## src/rtl/pipe_adder_pkg.sv

```systemverilog
// Shared types and helpers for the pipelined adder/subtractor (package adder_pkg).
package adder_pkg;

   typedef enum logic {
      OP_ADD = 1'b0,
      OP_SUB = 1'b1
   } op_e;

   // Width-independent part of a stage record; the operand and partial-sum
   // fields depend on WIDTH and live next to it in the top level.
   typedef struct packed {
      logic valid;
      logic carry;
   } stage_ctl_t;

   function automatic int unsigned slice_width(input int unsigned width,
                                               input int unsigned stages);
      return (stages == 0) ? width : width / stages;
   endfunction

endpackage

```

## src/rtl/pipe_adder_slice.sv

```systemverilog
// Combinational W-bit ripple adder used as one pipeline stage of pipe_adder.
// c_msb_o is the carry entering the top bit, needed for signed overflow.
module adder_slice #(
   parameter int unsigned W = 8
) (
   input  logic [W-1:0] a_i,
   input  logic [W-1:0] b_i,
   input  logic         c_i,
   output logic [W-1:0] sum_o,
   output logic         c_o,
   output logic         c_msb_o
);

   logic [W:0] w_c;

   // Ripple: each bit consumes the carry produced by the bit below it
   always_comb begin
      w_c[0] = c_i;
      sum_o  = '0;
      for (int i = 0; i < int'(W); i++) begin
         sum_o[i]  = a_i[i] ^ b_i[i] ^ w_c[i];
         w_c[i+1]  = (a_i[i] & b_i[i]) | (w_c[i] & (a_i[i] ^ b_i[i]));
      end
   end

   assign c_o     = w_c[W];
   assign c_msb_o = w_c[W-1];

endmodule

```

## src/rtl/pipe_adder.sv

```systemverilog
// Pipelined two's-complement adder/subtractor with valid/ready output.
// WIDTH is split into STAGES slices; stage k adds slice k with the carry
// registered by stage k-1. Operands still to be added travel right-aligned
// through the pipe; finished slices are shifted in from the top of the sum
// so the last stage holds the fully deskewed result.
// Optional feature macro: PIPE_ADDER_FLAGS_EN (overflow_o / zero_o).
// Without it both flags are tied low.
module pipe_adder
   import adder_pkg::*;
#(
   parameter int unsigned WIDTH  = 32,
   parameter int unsigned STAGES = 4
) (
   input  logic             clk_i,
   input  logic             rst_ni,
   input  logic             valid_i,
   output logic             ready_o,
   input  logic [WIDTH-1:0] a_i,
   input  logic [WIDTH-1:0] b_i,
   input  logic             sub_i,
   input  logic             carry_i,
   output logic             valid_o,
   input  logic             ready_i,
   output logic [WIDTH-1:0] sum_o,
   output logic             carry_o,
   output logic             overflow_o,
   output logic             zero_o
);

   localparam int unsigned SLICE = slice_width(WIDTH, STAGES);

   if ((STAGES < 1) || (STAGES > WIDTH) || ((WIDTH % STAGES) != 0)) begin : g_param_check
      $error("pipe_adder: WIDTH must be a non-zero multiple of STAGES");
   end

   op_e              w_op;
   logic             w_advance;
   logic [WIDTH-1:0] w_a_in     [STAGES];
   logic [WIDTH-1:0] w_b_in     [STAGES];
   logic [WIDTH-1:0] w_sum_in   [STAGES];
   logic             w_cin      [STAGES];
   logic             w_vin      [STAGES];
   logic [SLICE-1:0] w_slice_sum[STAGES];
   logic             w_cout     [STAGES];
   logic             w_cmsb     [STAGES];
   logic [WIDTH-1:0] w_sum_next [STAGES];
   logic             w_unused_cmsb;

   logic [WIDTH-1:0] r_sum [STAGES];
   logic [WIDTH-1:0] r_a   [STAGES];
   logic [WIDTH-1:0] r_b   [STAGES];
   stage_ctl_t       r_ctl [STAGES];

   assign w_op      = sub_i ? OP_SUB : OP_ADD;
   assign w_advance = !r_ctl[STAGES-1].valid || ready_i;
   assign ready_o   = w_advance;
   assign valid_o   = r_ctl[STAGES-1].valid;
   assign sum_o     = r_sum[STAGES-1];
   assign carry_o   = r_ctl[STAGES-1].carry;

   // Stage inputs: stage 0 from the ports (B inverted for subtract), later stages from the previous stage
   always_comb begin
      w_a_in[0]   = a_i;
      w_b_in[0]   = (w_op == OP_SUB) ? ~b_i : b_i;
      w_cin[0]    = (w_op == OP_SUB) ? 1'b1 : carry_i;
      w_vin[0]    = valid_i;
      w_sum_in[0] = '0;
      for (int k = 1; k < int'(STAGES); k++) begin
         w_a_in[k]   = r_a[k-1];
         w_b_in[k]   = r_b[k-1];
         w_cin[k]    = r_ctl[k-1].carry;
         w_vin[k]    = r_ctl[k-1].valid;
         w_sum_in[k] = r_sum[k-1];
      end
   end

   for (genvar k = 0; k < int'(STAGES); k++) begin : g_stage
      adder_slice #(.W(SLICE)) u_slice (
         .a_i    (w_a_in[k][SLICE-1:0]),
         .b_i    (w_b_in[k][SLICE-1:0]),
         .c_i    (w_cin[k]),
         .sum_o  (w_slice_sum[k]),
         .c_o    (w_cout[k]),
         .c_msb_o(w_cmsb[k])
      );
      assign w_sum_next[k] = (w_sum_in[k] >> SLICE)
                           | (WIDTH'(w_slice_sum[k]) << (WIDTH - SLICE));
   end

   // Only the final stage's MSB carry matters; the others are structurally unused
   always_comb begin
      w_unused_cmsb = 1'b0;
      for (int k = 0; k < int'(STAGES); k++) begin
         w_unused_cmsb = w_unused_cmsb ^ w_cmsb[k];
      end
   end

   // Stage registers: global stall on !advance; data loads only for valid ops so outputs hold across bubbles
   always_ff @(posedge clk_i or negedge rst_ni) begin
      if (!rst_ni) begin
         for (int k = 0; k < int'(STAGES); k++) begin
            r_sum[k] <= '0;
            r_ctl[k] <= '0;
            if (k < int'(STAGES) - 1) begin
               r_a[k] <= '0;
               r_b[k] <= '0;
            end
         end
      end else if (w_advance) begin
         for (int k = 0; k < int'(STAGES); k++) begin
            r_ctl[k].valid <= w_vin[k];
            if (w_vin[k]) begin
               r_sum[k]       <= w_sum_next[k];
               r_ctl[k].carry <= w_cout[k];
               if (k < int'(STAGES) - 1) begin
                  r_a[k] <= w_a_in[k] >> SLICE;
                  r_b[k] <= w_b_in[k] >> SLICE;
               end
            end
         end
      end
   end

`ifdef PIPE_ADDER_FLAGS_EN
   logic r_ovf;
   logic r_zero;

   // Flags from the final slice, registered in step with sum_o
   always_ff @(posedge clk_i or negedge rst_ni) begin
      if (!rst_ni) begin
         r_ovf  <= 1'b0;
         r_zero <= 1'b0;
      end else if (w_advance && w_vin[STAGES-1]) begin
         r_ovf  <= w_cmsb[STAGES-1] ^ w_cout[STAGES-1];
         r_zero <= (w_sum_next[STAGES-1] == '0);
      end
   end

   assign overflow_o = r_ovf;
   assign zero_o     = r_zero;
`else
   assign overflow_o = 1'b0;
   assign zero_o     = 1'b0;
`endif

endmodule

```

## config.mk

```make
export PLATFORM = asap7
export DESIGN_NAME = pipe_adder
export DESIGN_NICKNAME = d
export VERILOG_FILES = /design/src/rtl/pipe_adder_pkg.sv /design/src/rtl/pipe_adder_slice.sv /design/src/rtl/pipe_adder.sv
export SDC_FILE = /design/constraint.sdc
export NUM_CORES = 1
export LEC_CHECK = 0
export BUFFER_PORTS_ARGS = -buffer_cell BUFx2_ASAP7_75t_R
export CAP_MARGIN = 10
export CORE_UTILIZATION = 64
export CORNER = WC
export DETAILED_ROUTE_END_ITERATION = 8
export PLACE_DENSITY = 0.87
export SKIP_CTS_REPAIR_TIMING = 1
export SLEW_MARGIN = 20
export SYNTH_ARGS = -nofsm -noshare
export SYNTH_HDL_FRONTEND = slang
export SYNTH_SLANG_ARGS = --single-unit
export TNS_END_PERCENT = 20
```

## constraint.sdc

```tcl
# times in ps, capacitances in fF
create_clock -name clk_i -period 1910 [get_ports clk_i]
set_input_delay 95.5 -clock clk_i [delete_from_list [all_inputs] [get_ports clk_i]]
set_output_delay 95.5 -clock clk_i [all_outputs]
set_load 0.5 [all_outputs]
```

==> summary.txt, run 1 <==
Status
  – Status: finished, final reports clean

Synth
  – Mapped Cells: 828
  – Register area share after synthesis: 0.519
  – Synthesized area per cell: 0.162 sq um
  – Synth Warn #: 1
  – Count of cell types in the netlist: 22
  – Synthesized flop and latch total: 184
  – Post-Syn Area: 135 sq um

Layout
  – Area of the multi-input gates: 50.4 sq um
  – Register area: 69.8 sq um
  – Area delta synth->final: 14.3%
  – Ratio of cells with drive above 1 in the final layout: 0.343
  – Non-Filler Instances: 1,202
  – Fill cell count: 930
  – Antenna diodes: 0
  – Final instance area: 154 sq um
  – Final nets: 1,185
  – Final core occ: 0.745

Pwr
  – Comb pwr share: 0.403
  – Internal Power: 0.266 mW
  – Clock group share of total power: 0.177
  – Seq pwr share: 0.420
  – Net Sw Frac: 0.356
  – Switch Pwr: 0.148 mW
  – Leakage Power: 1330 nW
  – PwrDens: 2700 nW/um^2
  – Worst IR Drop VDD: 1.01 mV

Setup path
  – Reg2reg start: r_b[64]
  – Critical-path cell list: BUFx2, XOR2x2, FAx1, INVx1, FAx1, INVx1, FAx1, INVx1, FAx1, INVx1, FAx1, INVx1, FAx1, INVx1, FAx1, FAx1, AO21x1
  – Crit end category: flip-flop
  – Maximum fanout along the worst path: 33
  – Critical Path Most Common Cell: FAx1
  – Startpoint class of the critical path: input port
  – Crit path launch: sub_i
  – WP data arrival: 833 ps
  – Critical Path RT: 1992 ps
  – Slowest stage delay, CP: 112 ps
  – Slowest CP cell: BUFx2
  – Class of the most critical setup path: input port to flip-flop

Floorplan
  – Ports: 107
  – Area of the die: 272 sq um
  – Rows: 53
  – Starting density of the core: 0.652
  – Die X: 16.5 um
  – Core Footprint: 206 sq um
  – Die H: 16.5 um

Flow run
  – # Max-Cap Violations: 0

Detailed routing
  – Drt drc: 0
  – Vias/cell: 6.58
  – Drt pass-1 iters: 4
  – Post-Route WL: 2170 um
  – DR vias: 7,904
  – Drt wl/cell: 1.80 um
  – DRT iter0 DRCs: 237
  – Post-DRT Antenna Nets: 0

Placement
  – Final GP Congestion: 0.542
  – PortBufs: 104
  – Post-place instance area: 146 sq um
  – HPWL after detailed placement: 1560 um
  – Placed cells: 1,151

Clock tree
  – Cts bufs inserted: 17
  – Max Root-Sink Buffers: 2
  – H-tree lvl count: 4
  – Clock slew seen by the registers of the worst setup and hold paths: 26 ps
  – Root Buffer: BUFx4
  – Worst-Skew Late Latency: 126 ps
  – Clock sinks: 184
  – CTS tree: built

Global route
  – Largest net degree at the start of global routing: 105
  – GRT Total Usage: 0.101
  – Total grt overflow: 0
  – Global-route wire length before repair: 3580 um
  – Number of global-route vias before repair: 7,190

Worst hold path
  – Hold Crit Class: input port to asynchronous set/reset pin

Timing
  – Fin crit period: 751 ps
  – Worst slew pin tran: 237 ps
  – Worst Skew: 10.5 ps
  – Final Hold Fails: 0
  – RSZ-0062 raised after global routing: no
  – Slew HR: 0.258
  – Setup TNS: 0 ps
  – Fin crit share: 0.393
  – Final Setup Violations: 0
  – FMAX: 1.33 GHz
  – Slew Limit Fails: 0
[final timing paths]
kind	to	slack (ps)	depth (start not counted)
min in group clk_i	r_sum[126]	23	3
worst min register to register	sum_o[19]	75	1
worst max register to register	r_sum[63]	1192	17
worst max-delay path	r_sum[127]	1159	17
max in group asynchronous	sum_o[2]	1670	3
worst min-delay path	r_a[114]	2	2
[synth_stat cells (all sizes together)]
master / instances / area share
DFFASRHQN: 184 / 0.52
OA21: 149 / 0.11
AOI21: 131 / 0.11
INV: 115 / 0.038
BUF: 90 / 0.068
FA: 32 / 0.049
AO21: 27 / 0.018
NAND2: 26 / 0.017
XOR2: 23 / 0.027
NOR2: 21 / 0.015
AND2: 17 / 0.011
XNOR2: 9 / 0.011
OAI21: 1 / 0.00087
OR2: 1 / 0.00065
TIEHI: 1 / 0.00033
TIELO: 1 / 0.00033
[power groups by stage]
stage / clock network (mW) / registers (mW) / logic [mW]
2_1_floorplan: 0 / 0.170 / 0.155
3_3_place_gp: 0 / 0.175 / 0.159
3_5_place_dp: 0 / 0.176 / 0.165
4_1_cts: 0.0739 / 0.174 / 0.166
5_1_grt: 0.0765 / 0.176 / 0.177
6_report: 0.0735 / 0.174 / 0.167
[worst max-delay path: cells and delay by family]
kind / cells / cell delay, ps
buffers and inverters: 7 / 279
xor gates and xnor gates: 1 / 73
AOI/OAI and AO/OA: 1 / 34
adders and majority gates: 8 / 338
[layout by cell type (no fill, tap or decap), drive strengths merged]
master     instances
AO21              27
XOR2              23
DFFASRHQN        184
OAI21              1
BUF              165
FA                32
CKINVDC            1
NOR2              21
OA21             149
TIELO              2
TIEHI            184
INV              123
OR2                1
XNOR2              9
NAND2             26
AND2              17
AOI21            131
[final cells by class]
| cell class | instances | share of cell area |
|---|---|---|
| clock inverter | 9 | 0.00740 |
| clock buffer | 23 | 0.0290 |
| multi-input combinational | 437 | 0.328 |
| tap | 106 | 0.0201 |
| sequential | 184 | 0.454 |
| tie | 186 | 0.0529 |
| timing repair buffer | 142 | 0.0756 |
| inverter | 115 | 0.0328 |
[stage by stage]
step	power, mW	setup slack (ps)	hold WS [ps]
3_5_place_dp	0.341	1041	82.7
2_1_floorplan	0.325	1135	67.3
5_1_grt	0.430	1133	8.55
3_3_place_gp	0.334	1062	81.7
4_1_cts	0.414	1162	-8.65
6_report	0.415	1159	2.30
[flip-flops by register name, summed over array words and instances (netlist names)]
| name | cells |
|---|---|
| carry_o | 1 |
| r_a | 48 |
| r_b | 48 |
| r_ctl | 6 |
| r_sum | 48 |
| sum_o | 32 |
| valid_o | 1 |
[kinds of logic (layout without fill, tap and decap cells)]
kind of cell	after synthesis	count (layout)	synth area share
buffers and inverters	205	289	0.106
and+or+nand+nor	65	65	0.0431
AOI/OAI and AO/OA	308	308	0.245
xor gates and xnor gates	32	32	0.0382
DFF	184	184	0.519
adders and majority gates	32	32	0.0486
other	2	186	0.000650
[routing by layer]
layer  wire length, um  vias to the layer above  track usage
M2                 786                     4426        0.265
M3                1050                      562        0.183
M5                  57                        0       0.0216
M1                   -                     2859            -
M6                   0                        0            0
M4                 278                       57       0.0334
M7                   0                        -            0
Power figures use the tool's default switching activity.
==> inputs of run 2 (changes only) <==
Settings changed: ABC_AREA set to 1, CORE_UTILIZATION 64 to 60, PLACE_DENSITY 0.87 to 0.82.
Clock period 1910 ps to 750 ps, I/O delays scaled along.
==> run 2 against run 1 <==
Compared with the run above:
- first-iteration DRC count increased by 30%
- final area increased by 15%
- global-route usage decreased by 0.30 points
- critical path type is now flip-flop to flip-flop
- largest power group is now combinational cells
==> summary.txt, run 2 <==
Status
  – Status: finished, final reports clean (unchanged)

Layout
  – Fill cell count: 1,024 (was 930)
  – Antenna diodes: 0 (unchanged)
  – Final nets: 1,477 (was 1,185)
  – Area delta synth->final: 24.0% (was 14.3%)
  – Ratio of cells with drive above 1 in the final layout: 0.278 (was 0.343)
  – Largest registers: r_a: 48 flops, r_b: 48 flops, r_sum: 48 flops (unchanged)
  – Final instance area: 177 sq um (was 154 sq um)
  – Commonest non-fill, non-tap cell in the layout: OAI21x1
  – Commonest cells after routing, fill and taps aside: OAI21x1, BUFx2, INVx1 (was DFFASRHQNx1, TIEHIx1, OA21x2)

Synth
  – Register area share after synthesis: 0.487 (was 0.519)
  – Synthesized area per cell: 0.149 sq um (was 0.162 sq um)
  – Yosys top cell area share: 0.487 (was 0.519)
  – Post-synthesis xor/xnor area fraction: 0.0359 (was 0.0382)
  – Top-count cell post-synth: OAI21x1 (was DFFASRHQNx1)
  – Synthesized flop and latch total: 184 (unchanged)
  – Compound-cell area share of the yosys netlist: 0.299 (was 0.245)
  – Largest family of logic cells by synthesized area: compound AO/OA/AOI/OAI gates (unchanged)
  – Post-Syn Area: 143 sq um (was 135 sq um)
  – Yosys top cell by area: DFFASRHQNx1 (unchanged)
  – Post-synth top cells: OAI21x1, INVx1, DFFASRHQNx1 (was DFFASRHQNx1, OA21x2, AOI21x1)
  – Synth async-reset ratio: 1.00 (unchanged)
  – Primary FF master, synth: DFFASRHQNx1 (unchanged)
  – Mapped Cells: 958 (was 828)
  – Adder-cell area share of the yosys netlist: 0.0456 (was 0.0486)
  – Synth Warn #: 1 (unchanged)
  – Count of cell types in the netlist: 17 (was 22)
  – Area contributors post-synth: DFFASRHQNx1, OAI21x1, INVx1 (was DFFASRHQNx1, AOI21x1, OA21x2)
  – Post-synthesis simple-gate area fraction: 0.00224 (was 0.0431)

Setup path
  – Critical Path Most Common Cell: FAx1 (unchanged)
  – Crit path launch: r_b[64] (was sub_i)
  – Maximum fanout along the worst path: 2 (was 33)
  – Critical-path cell list: INVx2, FAx1, INVx1, FAx1, INVx1, FAx1, INVx1, FAx1, INVx1, FAx1, INVx1, FAx1, INVx1, FAx1, INVx1, FAx1, OAI21x1 (was BUFx2, XOR2x2, FAx1, INVx1, FAx1, INVx1, FAx1, INVx1, FAx1, INVx1, FAx1, INVx1, FAx1, INVx1, FAx1, FAx1, AO21x1)
  – Reg2Reg Depth: 17 (unchanged)
  – Worst R2R End: r_sum[63] (unchanged)
  – Slowest CP cell: DFFASRHQNx1 (was BUFx2)
  – Critical Path RT: 836 ps (was 1992 ps)
  – WP data arrival: 801 ps (was 833 ps)
  – Startpoint class of the critical path: flip-flop (was input port)
  – Class of the most critical setup path: flip-flop to flip-flop (was input port to flip-flop)
  – Worst setup endpoint: r_sum[63] (was r_sum[127])
  – Reg2reg start: r_b[64] (unchanged)
  – Slowest stage delay, CP: 88 ps (was 112 ps)
  – Reg2Reg Setup Slack: 35 ps (was 1192 ps)
  – Crit end category: flip-flop (unchanged)

Global route
  – Global-route wire length before repair: 3910 um (was 3580 um)
  – Largest net degree at the start of global routing: 91 (was 105)
  – Number of global-route vias before repair: 7,932 (was 7,190)
  – Total grt overflow: 0 (unchanged)
  – GRT Total Usage: 0.0977 (was 0.101)

Pwr
  – Switch Pwr: 0.451 mW (was 0.148 mW)
  – Clock group share of total power: 0.173 (was 0.177)
  – Internal Power: 0.608 mW (was 0.266 mW)
  – Seq pwr share: 0.372 (was 0.420)
  – Net Sw Frac: 0.425 (was 0.356)
  – Leakage Power: 1530 nW (was 1330 nW)
  – Worst IR Drop VDD: 3.64 mV (was 1.01 mV)
  – Comb pwr share: 0.455 (was 0.403)
  – PwrDens: 5980 nW/um^2 (was 2700 nW/um^2)
  – Total power: 1.06 mW (was 0.415 mW)

Floorplan
  – Ports: 107 (unchanged)
  – Area of the die: 304 sq um (was 272 sq um)
  – Die H: 17.4 um (was 16.5 um)
  – Rows: 56 (was 53)
  – Die X: 17.4 um (was 16.5 um)
  – Starting density of the core: 0.615 (was 0.652)
  – Core Footprint: 233 sq um (was 206 sq um)

Timing
  – Fin crit period: 715 ps
  – Final Hold Fails: 0 (unchanged)
  – Final Setup Violations: 0 (unchanged)
  – Fin crit share: 0.953
  – RSZ-0062 raised after global routing: yes (was no)
  – Setup TNS: 0 ps (unchanged)
  – FMAX: 1.40 GHz
  – Worst Skew: 9.33 ps (was 10.5 ps)
  – Worst slew pin tran: 246 ps (was 237 ps)
  – Hold_ws: 8.36 ps (was 2.30 ps)
  – Slew Limit Fails: 0 (unchanged)
  – Worst setup margin: 34.9 ps (was 1159 ps)
  – Slew HR: 0.231 (was 0.258)

Clock tree
  – Max Root-Sink Buffers: 2 (unchanged)
  – Cts bufs inserted: 17 (unchanged)
  – H-tree lvl count: 4 (unchanged)
  – Clock slew seen by the registers of the worst setup and hold paths: 27 ps (was 26 ps)
  – Clock sinks: 184 (unchanged)
  – Root Buffer: BUFx4 (unchanged)
  – CTS tree: built (unchanged)
  – Worst-Skew Late Latency: 127 ps (was 126 ps)

Placement
  – Final GP Congestion: 0.548 (was 0.542)
  – Place WS: 20.5 ps (was 1041 ps)
  – Post-place instance area: 158 sq um (was 146 sq um)
  – PortBufs: 104 (unchanged)
  – HPWL after detailed placement: 1710 um (was 1560 um)

Detailed routing
  – Vias/cell: 6.24 (was 6.58)
  – DRT iter0 DRCs: 307 (was 237)
  – Post-Route WL: 2610 um (was 2170 um)
  – Drt drc: 0 (unchanged)
  – Drt wl/cell: 1.74 um (was 1.80 um)
  – DR vias: 9,353 (was 7,904)
  – Post-DRT Antenna Nets: 0 (unchanged)
  – Drt pass-1 iters: 4 (unchanged)

Flow run
  – # Max-Cap Violations: 0 (unchanged)

Worst hold path
  – Hold Crit Class: input port to flip-flop (was input port to asynchronous set/reset pin)
[run 2: stage by stage]
| step | util | instances |
|---|---|---|
| floorplan | - | 1142 |
| finish | 0.763 | 1500 |
| global placement | 0.671 | 1279 |
| CTS | 0.702 | 1319 |
| global route | 0.763 | 1500 |
| detailed placement | 0.677 | 1287 |
[run 2: worst min-delay path by stage]
stage / start / end / slack (ps) / depth (start not counted)
6_report: a_i[10] / r_a[98] / 8 / 6
5_1_grt: a_i[10] / r_a[98] / 4 / 6
4_1_cts: rst_ni / r_b[116] / -77 / 1
3_5_place_dp: rst_ni / r_b[116] / 65 / 1
3_3_place_gp: rst_ni / r_b[115] / 66 / 1
2_1_floorplan: rst_ni / carry_o / 9 / 0
[run 2: layer usage]
layer | GRT usage | wire [um] | up-vias
M1 | - | - | 3497
M2 | 0.254 | 924 | 5191
M3 | 0.181 | 1350 | 598
M4 | 0.0239 | 264 | 67
M5 | 0.0270 | 72 | 0
M6 | 0 | 0 | 0
M7 | 0 | 0 | -
[run 2: cell families (layout without fill, tap and decap cells)]
logic type	Yosys count	in the layout
fa+ha+maj	32	32
simple gates	3	3
compound gates	367	367
xor+xnor	32	32
other cells	2	186
buf+inv	338	584
flops	184	184
[run 2: power groups by stage]
stage	clock (mW)	combinational [mW]	sequential (mW)
after global routing	0.190	0.512	0.399
after CTS	0.184	0.464	0.394
after floorplan	0	0.413	0.387
after global placement	0	0.443	0.397
final	0.183	0.483	0.395
after detailed placement	0	0.462	0.399
[run 2: critical path: cells and delay by family (launching register included)]
family | cells | cell delay, ps
adders and majority gates | 8 | 332
buffers and inverters | 8 | 226
DFF | 1 | 88
AOI/OAI and AO/OA | 1 | 29
[run 2: layout make-up]
class | count | area [sq um] | share of cell area
multi-input cells | 434 | 54.8 | 0.309
clock inverters | 14 | 2.25 | 0.0127
inverters | 240 | 10.6 | 0.0599
clock buffers | 18 | 3.57 | 0.0201
well taps | 112 | 3.27 | 0.0184
repair buffers | 312 | 25.1 | 0.141
flip-flops and latches | 184 | 69.8 | 0.393
tie cells | 186 | 8.14 | 0.0458
==> inputs of run 3 (changes only) <==
Settings changed: RECOVER_POWER set to 100.
==> run 3 against run 2 <==
Compared with the run above:
- largest cell class unchanged
- register-to-register slack about the same
- first-iteration DRC count decreased by 9.1%
- via count is 0.14% lower
- sequential cell count did not move
- the flow now finishes with violations (slew limit)
- sequential share of layout area is 0.28 points higher
- largest power group unchanged
- combinational power hardly changed
- maximum frequency is essentially flat
- clock skew barely moved
==> summary.txt, run 3 (synthesis results as in run 2) <==
Status
  – Status: finished with violations (was finished, final reports clean)
  – Failing checks: slew limit

Timing
  – Worst Skew: 9.33 ps (about the same)
  – FMAX: 1.40 GHz (about the same)
  – Fin crit period: 715 ps (about the same)
  – Fin crit share: 0.954 (was 0.953)
  – Slew Limit Fails: 75 (was 0)
  – RSZ-0062 raised after global routing: yes (unchanged)
  – Final Hold Fails: 0 (unchanged)
  – Final Setup Violations: 0 (unchanged)
  – Slew HR: -0.383 (was 0.231)
  – Worst slew pin tran: 443 ps (was 246 ps)

Clock tree
  – Max Root-Sink Buffers: 2 (unchanged)
  – Worst-Skew Late Latency: 127 ps (about the same)
  – Clock sinks: 184 (unchanged)
  – Clock slew seen by the registers of the worst setup and hold paths: 27 ps (about the same)
  – H-tree lvl count: 4 (unchanged)
  – Cts bufs inserted: 17 (unchanged)
  – CTS tree: built (unchanged)
  – Root Buffer: BUFx4 (unchanged)

Setup path
  – Critical Path RT: 836 ps (about the same)
  – Reg2Reg Setup Slack: 35 ps (about the same)
  – WP data arrival: 802 ps (was 801 ps)
  – Class of the most critical setup path: flip-flop to flip-flop (unchanged)
  – Reg2Reg Depth: 17 (unchanged)
  – Crit end category: flip-flop (unchanged)
  – Maximum fanout along the worst path: 2 (unchanged)
  – Startpoint class of the critical path: flip-flop (unchanged)

Floorplan
  – Area of the die: 304 sq um (unchanged)
  – Ports: 107 (unchanged)
  – Starting density of the core: 0.615 (unchanged)
  – Die X: 17.4 um (unchanged)
  – Core Footprint: 233 sq um (unchanged)
  – Rows: 56 (unchanged)
  – Die H: 17.4 um (unchanged)

Layout
  – Commonest cells after routing, fill and taps aside: OAI21x1, BUFx2, INVx1 (unchanged)
  – Final nets: 1,477 (unchanged)
  – Largest registers: r_a: 48 flops, r_b: 48 flops, r_sum: 48 flops (unchanged)
  – Ratio of cells with drive above 1 in the final layout: 0.277 (was 0.278)
  – Area delta synth->final: 23.1% (was 24.0%)
  – Commonest non-fill, non-tap cell in the layout: OAI21x1 (unchanged)
  – Antenna diodes: 0 (unchanged)
  – Final instance area: 176 sq um (was 177 sq um)
  – Final core occ: 0.757 (was 0.763)
  – Non-Filler Instances: 1,500 (unchanged)

Detailed routing
  – Vias/cell: 6.23 (was 6.24)
  – Drt pass-1 iters: 4 (unchanged)
  – M3 Routed Length: 1340 um (was 1350 um)
  – M4 wire length: 266 um (was 264 um)
  – Drt drc: 0 (unchanged)
  – Post-Route WL: 2600 um (was 2610 um)
  – WL M2: 924 um (unchanged)
  – Drt wl/cell: 1.74 um (about the same)
  – DRT iter0 DRCs: 279 (was 307)
  – DR vias: 9,340 (was 9,353)
  – Post-DRT Antenna Nets: 0 (unchanged)
  – DR top layer: M5 (unchanged)

Pwr
  – Seq pwr share: 0.373 (was 0.372)
  – Switch Pwr: 0.450 mW (was 0.451 mW)
  – Internal Power: 0.606 mW (was 0.608 mW)
  – Leakage Power: 1500 nW (was 1530 nW)
  – Clock group share of total power: 0.173 (about the same)
  – Comb pwr share: 0.454 (was 0.455)
  – PwrDens: 6000 nW/um^2 (was 5980 nW/um^2)
  – Worst IR Drop VDD: 3.62 mV (was 3.64 mV)
  – Net Sw Frac: 0.426 (was 0.425)
  – Total power: 1.06 mW (about the same)

Placement
  – PortBufs: 104 (unchanged)
  – Placed cells: 1,287 (unchanged)
  – HPWL after detailed placement: 1710 um (unchanged)
  – Post-place instance area: 158 sq um (unchanged)
  – Final GP Congestion: 0.548 (unchanged)

Worst hold path
  – Worst Hold Path Cells: 6 (unchanged)
  – Hold Crit Class: input port to flip-flop (unchanged)

Global route
  – Number of global-route vias before repair: 7,932 (unchanged)
  – GRT Total Usage: 0.0977 (unchanged)
  – Total grt overflow: 0 (unchanged)
  – Largest net degree at the start of global routing: 91 (unchanged)
  – Global-route wire length before repair: 3910 um (unchanged)

Flow run
  – # Max-Cap Violations: 0 (unchanged)
-- run 3: changes by cell type in the layout (fill, tap and decap cells not counted) --
| cell | previous run | this run |
|---|---|---|
| BUFx5 | 3 | 1 |
| BUFx4 | 1 | 2 |
| BUFx3 | 7 | 6 |
| BUFx24 | 2 | 0 |
| INVx1 | 232 | 233 |
| BUFx8 | 2 | 0 |
| INVx2 | 7 | 6 |
| BUFx6f | 6 | 3 |
| BUFx2 | 286 | 295 |
-- run 3: worst paths after layout --
path / to / start
max: r_sum[63] / r_b[64]
min: r_a[98] / a_i[10]
max reg2reg: r_sum[63] / r_b[64]
min reg2reg: r_sum[45] / r_sum[85]
max in group asynchronous: r_sum[41] / rst_ni
min in group asynchronous: r_a[112] / rst_ni
-- run 3: power groups by stage --
stage,logic (mW),registers (mW),clock network (mW)
after global routing,0.510,0.400,0.190
after CTS,0.464,0.394,0.184
final,0.480,0.395,0.183
after global placement,0.443,0.397,0
after floorplan,0.413,0.387,0
after detailed placement,0.462,0.399,0
-- run 3: layout make-up --
cell class	instances	area, sq um
fill	1039	56.5
tap	112	3.27
sequential	184	69.8
clock inverter	14	2.25
multi-input combinational	434	54.8
clock buffer	18	3.57
tie	186	8.14
inverter	240	10.6
timing repair buffer	312	23.9
-- run 3: worst max-delay path: stages (launching register included) --
cell         delay, ps
DFFASRHQNx1         88
INVx2               23
FAx1                39
INVx1               30
FAx1                36
INVx1               29
FAx1                35
INVx1               30
FAx1                36
INVx1               28
FAx1                36
INVx1               29
FAx1                35
INVx1               28
FAx1                35
INVx1               29
FAx1                81
OAI21x1             29
-- run 3: metrics by stage --
stage          setup TNS (ps)  setup WS, ps  hold WS [ps]
2_1_floorplan               0          9.75          9.25
3_3_place_gp                0          43.1          66.0
3_5_place_dp                0          20.5          64.9
4_1_cts                     0          14.8         -76.6
5_1_grt               -0.0160       -0.0160          3.54
6_report                    0          34.6          8.59
-- run 3: layer usage --
metal / GRT usage / vias up
M3: 0.181 / 611
M6: 0 / 0
M2: 0.254 / 5165
M1: - / 3497
M4: 0.0239 / 67
M5: 0.0270 / 0
M7: 0 / -
